==> src/rtl/alu_issue_seq.sv <==
// rtl/alu_issue_seq.sv - issue sequencer feeding a registered-control ALU
//
// Accepts decoded R-type operations over in_valid/in_ready, drives the ALU's
// dataA/dataB/Signal inputs (all registered), waits out the ALU control latency
// or the multi-cycle MULTU, and captures the ALU Output into a held result.
//
// Ports:
//   clk, reset                 clock, asynchronous active-high reset
//   in_valid/in_ready          operation offer / accept (ready only in IDLE)
//   in_funct/rs/rt/shamt/rd    decoded operation fields
//   alu_dataA/B, alu_signal    registered ALU drive
//   alu_output                 ALU result
//   res_valid/res_ready        result handshake, res_data/res_rd held in RESP
//   mult_done, illegal         one-cycle status pulses
//   busy                       sequencer not idle
module alu_issue_seq #(
  parameter int DATA_W   = 32,
  parameter int ALU_LAT  = 1,
  parameter int MULT_LAT = 33
) (
  input  logic              clk,
  input  logic              reset,
  input  logic              in_valid,
  output logic              in_ready,
  input  logic [5:0]        in_funct,
  input  logic [DATA_W-1:0] in_rs,
  input  logic [DATA_W-1:0] in_rt,
  input  logic [4:0]        in_shamt,
  input  logic [4:0]        in_rd,
  output logic [DATA_W-1:0] alu_dataA,
  output logic [DATA_W-1:0] alu_dataB,
  output logic [5:0]        alu_signal,
  input  logic [DATA_W-1:0] alu_output,
  output logic              res_valid,
  input  logic              res_ready,
  output logic [DATA_W-1:0] res_data,
  output logic [4:0]        res_rd,
  output logic              mult_done,
  output logic              illegal,
  output logic              busy
);

  localparam int MAX_LAT = (MULT_LAT > ALU_LAT + 1) ? MULT_LAT : ALU_LAT + 1;
  localparam int CNT_W   = $clog2(MAX_LAT + 1);

  // Last counter value in each timed state; the transition happens on that edge.
  localparam logic [CNT_W-1:0] EXEC_LAST = CNT_W'(ALU_LAT);
  localparam logic [CNT_W-1:0] MULT_LAST = CNT_W'(MULT_LAT - 1);

  localparam logic [5:0] F_AND   = 6'd36;
  localparam logic [5:0] F_OR    = 6'd37;
  localparam logic [5:0] F_ADD   = 6'd32;
  localparam logic [5:0] F_SUB   = 6'd34;
  localparam logic [5:0] F_SLT   = 6'd42;
  localparam logic [5:0] F_SRL   = 6'd2;
  localparam logic [5:0] F_MULTU = 6'd25;
  localparam logic [5:0] F_MFHI  = 6'd16;
  localparam logic [5:0] F_MFLO  = 6'd18;

  typedef enum logic [1:0] {IDLE, EXEC, RESP, MULT} state_t;

  state_t           state;
  logic [CNT_W-1:0] counter;
  logic             isLegal;

  always_comb begin
    isLegal = 1'b0;
    case (in_funct)
      F_AND, F_OR, F_ADD, F_SUB, F_SLT,
      F_SRL, F_MULTU, F_MFHI, F_MFLO: isLegal = 1'b1;
      default:                        isLegal = 1'b0;
    endcase
  end

  assign in_ready = (state == IDLE);
  assign busy     = (state != IDLE);

  always_ff @(posedge clk or posedge reset) begin
    if (reset) begin
      state      <= IDLE;
      counter    <= '0;
      alu_dataA  <= '0;
      alu_dataB  <= '0;
      alu_signal <= 6'b000000;
      res_data   <= '0;
      res_valid  <= 1'b0;
      res_rd     <= '0;
      mult_done  <= 1'b0;
      illegal    <= 1'b0;
    end else begin
      mult_done <= 1'b0;
      illegal   <= 1'b0;
      case (state)
        IDLE: begin
          if (in_valid) begin
            if (!isLegal) begin
              illegal <= 1'b1;
            end else begin
              // SRL shifts rt by shamt; the ALU takes the shift source on dataA.
              if (in_funct == F_SRL) begin
                alu_dataA <= in_rt;
                alu_dataB <= {{(DATA_W-5){1'b0}}, in_shamt};
              end else begin
                alu_dataA <= in_rs;
                alu_dataB <= in_rt;
              end
              alu_signal <= in_funct;
              res_rd     <= in_rd;
              counter    <= '0;
              state      <= (in_funct == F_MULTU) ? MULT : EXEC;
            end
          end
        end
        EXEC: begin
          if (counter == EXEC_LAST) begin
            res_data  <= alu_output;
            res_valid <= 1'b1;
            counter   <= '0;
            state     <= RESP;
          end else begin
            counter <= counter + CNT_W'(1);
          end
        end
        RESP: begin
          if (res_ready) begin
            res_valid  <= 1'b0;
            alu_signal <= 6'b000000;
            state      <= IDLE;
          end
        end
        MULT: begin
          // MULTU stays on Signal for exactly MULT_LAT cycles so HI/LO settle.
          if (counter == MULT_LAST) begin
            alu_signal <= 6'b000000;
            mult_done  <= 1'b1;
            counter    <= '0;
            state      <= IDLE;
          end else begin
            counter <= counter + CNT_W'(1);
          end
        end
        default: state <= IDLE;
      endcase
    end
  end

endmodule

==> config.mk <==
export PLATFORM = ihp-sg13g2
export DESIGN_NAME = alu_issue_seq
export DESIGN_NICKNAME = d
export VERILOG_FILES = /design/src/rtl/alu_issue_seq.sv
export SDC_FILE = /design/constraint.sdc
export NUM_CORES = 1
export LEC_CHECK = 0
export BUFFER_PORTS_ARGS = -buffer_cell sg13g2_buf_2
export CORE_UTILIZATION = 54
export CTS_CLUSTER_SIZE = 7
export DETAILED_ROUTE_END_ITERATION = 8
export PLACE_DENSITY_LB_ADDON = 0.12
export RECOVER_POWER = 50
export SETUP_SLACK_MARGIN = 0.1
export SYNTH_ARGS = -nofsm -noshare
export SYNTH_HDL_FRONTEND = slang
export SYNTH_SLANG_ARGS = --single-unit
==> constraint.sdc <==
create_clock -name clk -period 4.6 [get_ports clk]
set_input_delay 1.15 -clock clk [delete_from_list [all_inputs] [get_ports clk]]
set_output_delay 1.15 -clock clk [all_outputs]
set_load 0.01 [all_outputs]
==> impl_metrics.ini, run 1 <==
[run_status]
run_status = finished with violations
violations = fanout limit

[floorplan]
coreArea_um2 = 17720
fp-row-count = 35
tapCellCount = 0
die-width_um = 169.4
die-area_um2 = 28680
start_util_pct = 55.01
fp.dieH_um = 169.4
pin_count = 228

[final_layout]
final_cell_mix = 175 x buf_2, 142 x mux2_1, 118 x dfrbpq_1, 100 x buf_1, 36 x and2_1
drive_above_1_share_pct = 32.43
area_growth_pct = 29.24
fin_util_pct = 71.10
final_common_cell = buf_2
antenna_cells = 0
finalInstanceArea_um2 = 12600
final_nets = 811

[routing]
first_iter_violations = 121
vias_per_cell = 5.597
wl_metal3_mm = 8.538
drc = 0
wl_metal2_mm = 11.91
wire_per_inst_um = 29.61
ant_nets = 0
dr.pass1.iters = 4
wl_metal4_um = 373
wl_mm = 20.82
vias = 3935

[clock_tree]
cts-resized-gates = 0
clockBufferDepth = 3
cts_made_buffers = 49
cts_num_sinks = 118
post-cts-setup-buffers = 0
clk_pin_slew_ns = 0.04
cts_root_buf = buf_4
h-tree-depth = 5
ctsHoldBuffers = 0
cts_tree = built
clk_latency_ns = 0.42

[yosys]
ys_seq_area_share_pct = 59.31
yosysWarnings = 1
postSynthCellCount = 395
ys_ff_latch = 118
synth-main-ff-cell = dfrbpq_1
syn_nets = 511
avgSynthCellArea_um2 = 24.68
synth.cell_area_um2 = 9747
yosysUniqueCellTypes = 27

[placed_design]
place_area_um2 = 11800
globalplace.congestion = 0.6028
io_buffer_count = 227
dp_hpwl_mm = 16.56

[critical_path]
crit_path_start = in_funct[0]
critPathSlowestCell = nor2_1
cp_common_cell = buf_1
crit_type = input port to register
startpoint_type = input port
crit_required_ns = 4.91
rrSetupSlack_ns = 2.55
cp_data_arrival_time_ns = 2.81
r2r-start = counter[1]
crit_path_max_incr_delay_ns = 0.28
endpoint_kind = register
path_max_fanout = 8
path_cells = buf_1 -> nor2b_1 -> and4_1 -> nor3_1 -> nor2_1 -> buf_1 -> buf_1 -> buf_1 -> mux2_1

[worst_hold_path]
min_from = res_data[12]
min_path_type = register to register

[timing]
setup_viol = 0
drv_fanout = 1
slew_headroom_pct = 84.83
setup-tns-final_ns = 0
worst_pin_slew_ns = 0.3803
timing.fmax_ghz = 0.3990
period_needed_ns = 2.506
rsz0062_at_grt = no
slew_violations = 0
skew_ns = 0.005866
min_period_over_period_pct = 54.48
hold_viol_final = 0

[global_route]
grt_pass1_vias = 4359
grt_max_degree = 17
track_usage_pct = 9.735
grt_first_pass_wirelength_mm = 31.19
antenna_found_initial = 0
grt_overflow = 0

[power_and_ir_drop]
power.density_nw_per_um2 = 318.1
leakagePower_nw = 408.2
ir_worst_vdd_mv = 2.739

[flow_run]
drv_cap = 0
[worst max-delay path, delay by kind of cell]
kind          cells  cell delay (ns)
buf+inv           4             0.77
simple gates      4             0.68
mux               1             0.21
[cell usage after synthesis (4+ instances only)]
| cell type | count | area share (%) |
|---|---|---|
| nand4_1 | 4 | 0.45 |
| nor2_1 | 10 | 0.74 |
| mux2_1 | 142 | 26 |
| or2_1 | 5 | 0.47 |
| nor2b_1 | 9 | 0.84 |
| dfrbpq_1 | 118 | 59 |
| nand2_1 | 6 | 0.45 |
| buf_2 | 7 | 0.65 |
| buf_1 | 6 | 0.45 |
| buf_4 | 6 | 0.89 |
| nor4_1 | 5 | 0.56 |
| and2_1 | 36 | 3.4 |
| buf_8 | 7 | 1.7 |
| o21ai_1 | 7 | 0.65 |
| inv_1 | 6 | 0.34 |
[power breakdown]
group / switching (W) / internal (W)
clock network: 0.000306 / 0.000522
logic: 0.000413 / 0.000516
registers: 0.000181 / 0.00207
[registers in the layout (all words and copies together) (netlist names)]
register / flops
res_data: 32
counter: 6
alu_dataB: 32
illegal: 1
mult_done: 1
res_rd: 5
alu_dataA: 32
state: 2
res_valid: 1
alu_signal: 6
[layout make-up]
| cell class | instances | area (um2) |
|---|---|---|
| sequential | 118 | 5781 |
| fill | 828 | 5120 |
| multi-input combinational | 245 | 3560 |
| timing repair buffer | 275 | 2313 |
| clock buffer | 49 | 856.4 |
| clock inverter | 10 | 54.43 |
| inverter | 6 | 32.66 |
[logic make-up (layout without fill, tap and decap cells)]
logic type | after synthesis | count (layout) | share of synthesized area [%]
xor+xnor | 2 | 2 | 0.2978
mux | 144 | 144 | 26.84
simple gates | 89 | 89 | 8.600
buf+inv | 32 | 340 | 4.021
compound gates | 10 | 10 | 0.9308
flops | 118 | 118 | 59.31
[path summary, 6_finish.rpt]
kind	to	cells after the start
max	alu_dataB[2]	9
min	res_data[12]	1
max reg2reg	res_data[28]	7
min reg2reg	res_data[12]	1
max in group asynchronous	alu_dataA[3]	6
min in group asynchronous	alu_dataA[14]	2
[metrics by stage]
step	cells	hold slack [ns]	total power, W	setup slack, ns
global placement	644	0.3079	0.003225	1.739
CTS	703	0.3202	0.004085	2.095
floorplan	395	0.2984	0.002745	1.220
detailed placement	644	0.3088	0.003254	1.650
global route	703	0.3286	0.004199	1.962
finish	703	0.3158	0.004007	2.094
[per-layer routing]
metal | vias to the layer above | GRT usage, % | part of all wire (%)
Metal5 | - | 0 | 0
Metal3 | 58 | 14.28 | 41
Metal4 | 0 | 0.2866 | 1.8
Metal2 | 1793 | 25.70 | 57
Metal1 | 2084 | - | -
Power figures use the tool's default switching activity.
==> inputs of run 2 (changes only) <==
--- a/config.mk
+++ b/config.mk
@@ -6,7 +6,7 @@
 export NUM_CORES = 1
 export LEC_CHECK = 0
 export BUFFER_PORTS_ARGS = -buffer_cell sg13g2_buf_2
-export CORE_UTILIZATION = 54
+export CORE_UTILIZATION = 45
 export CTS_CLUSTER_SIZE = 7
 export DETAILED_ROUTE_END_ITERATION = 8
 export PLACE_DENSITY_LB_ADDON = 0.12
==> constraint.sdc (replaced) <==
create_clock -name clk -period 2.1 [get_ports clk]
set_input_delay 0.525 -clock clk [delete_from_list [all_inputs] [get_ports clk]]
set_output_delay 0.525 -clock clk [all_outputs]
set_load 0.01 [all_outputs]
==> impl_metrics.ini, run 2 (synthesized netlist as in run 1, its figures left out) <==
[final_layout]
drive_above_1_share_pct = 34.08
nFillCells = 1060
reg_top3 = alu_dataA (32), alu_dataB (32), res_data (32)
final_cell_mix = 186 x buf_2, 142 x mux2_1, 118 x dfrbpq_1, 93 x buf_1, 36 x and2_1
final_nets = 818
final_common_cell = buf_2
antenna_cells = 0
area_growth_pct = 36.84
finalInstanceArea_um2 = 13340

[global_route]
grt_first_pass_wirelength_mm = 31.82
antenna_found_initial = 0
grt_pass1_vias = 4475
track_usage_pct = 8.635
grt_max_degree = 17
grt_overflow = 0

[clock_tree]
h-tree-depth = 5
cts_made_buffers = 49
cts_root_buf = buf_8
ctsHoldBuffers = 0
post-cts-setup-buffers = 0
clk_pin_slew_ns = 0.02
cts_tree = built
cts_num_sinks = 118
clockBufferDepth = 3
cts-resized-gates = 0
clk_latency_ns = 0.36

[power_and_ir_drop]
p_total_w = 0.01009
p_switching_w = 0.002152
pwr-share-comb_pct = 20.0
seqPwrFrac_pct = 49.0
ir_worst_vdd_mv = 8.704
leakagePower_nw = 593.8
swShare_pct = 21.32
power.density_nw_per_um2 = 756.8
p_clk_share_pct = 30.9
p_int_w = 0.007942

[critical_path]
rr_worst_depth = 5
startpoint_type = register
path_max_fanout = 8
crit_type = register to register
endpoint_kind = register
cp_data_arrival_time_ns = 1.85
crit_required_ns = 2.34

[timing]
min_period_over_period_pct = 76.79
worst_pin_slew_ns = 0.3357
period_needed_ns = 1.613
setup_viol = 0
hold_viol_final = 0
fin_hold_ws_ns = 0.3118
setup-tns-final_ns = 0
drv_fanout = 1
rsz0062_at_grt = no
slew_headroom_pct = 86.61
timing.fmax_ghz = 0.6201
slew_violations = 0
skew_ns = 0.008550

[routing]
ant_nets = 0
first_iter_violations = 169
vias_per_cell = 5.525
vias = 3923
wire_per_inst_um = 29.91
drc = 0
wl_mm = 21.23
dr.pass1.iters = 4

[floorplan]
pin_count = 228
fp-row-count = 38
die-area_um2 = 33190
coreArea_um2 = 21100
start_util_pct = 46.20
die-width_um = 182.2
tapCellCount = 0
fp.dieH_um = 182.2

[placed_design]
io_buffer_count = 227
place_area_um2 = 11890
dp_hpwl_mm = 17.14
globalplace.congestion = 0.5752

[worst_hold_path]
whs_path_depth = 1
min_path_type = register to register

[run_status]
run_status = finished with violations
violations = fanout limit

[flow_run]
drv_cap = 0
==> run 2: final cells by class <==
| class | count | area (um2) | share of cell area (%) |
|---|---|---|---|
| Sequential cell | 118 | 5781 | 43.34 |
| Multi-Input combinational cell | 245 | 3560 | 26.69 |
| Timing Repair Buffer | 282 | 2406 | 18.04 |
| Clock buffer | 49 | 1504 | 11.28 |
| Clock inverter | 10 | 54.43 | 0.4081 |
| Inverter | 6 | 32.66 | 0.2449 |
==> run 2: final timing paths <==
kind	from	to	slack [ns]
worst max-delay path	counter[1]	res_data[24]	0.49
worst min-delay path	alu_dataA[13]	alu_dataA[13]	0.31
worst max register to register	counter[1]	res_data[24]	0.49
worst min register to register	alu_dataA[13]	alu_dataA[13]	0.31
max in group asynchronous	reset	res_data[23]	0.96
min in group asynchronous	reset	alu_dataB[15]	0.51
==> run 2: critical path: stages, from the launching register on <==
cell      delay (ns)
dfrbpq_1        0.22
or4_1           0.24
nor4_1          0.28
nand2_1         0.32
buf_1           0.25
mux2_1          0.19
==> run 2: metrics by stage <==
| step | setup slack [ns] | utilization [%] | cells |
|---|---|---|---|
| 2_1_floorplan | 0.3325 | - | 395 |
| 3_3_place_gp | 0.2630 | 56.36 | 651 |
| 3_5_place_dp | 0.2253 | 56.36 | 651 |
| 4_1_cts | 0.6005 | 63.75 | 710 |
| 5_1_grt | 0.3779 | 63.22 | 710 |
| 6_report | 0.4874 | 63.22 | 710 |
==> run 2: metal layers <==
layer	track usage, %	wire (um)
Metal4	0	157
Metal2	19.78	10460
Metal5	0	0
Metal3	15.18	10620
==> run 2: power groups by stage <==
stage	Sequential, W	Clock (W)	Combinational [W]
floorplan	0.00507	0	0.000931
global placement	0.00498	0	0.00214
detailed placement	0.00498	0	0.00215
CTS	0.00497	0.00315	0.00215
global route	0.00505	0.00328	0.00221
finish	0.00495	0.00312	0.00202
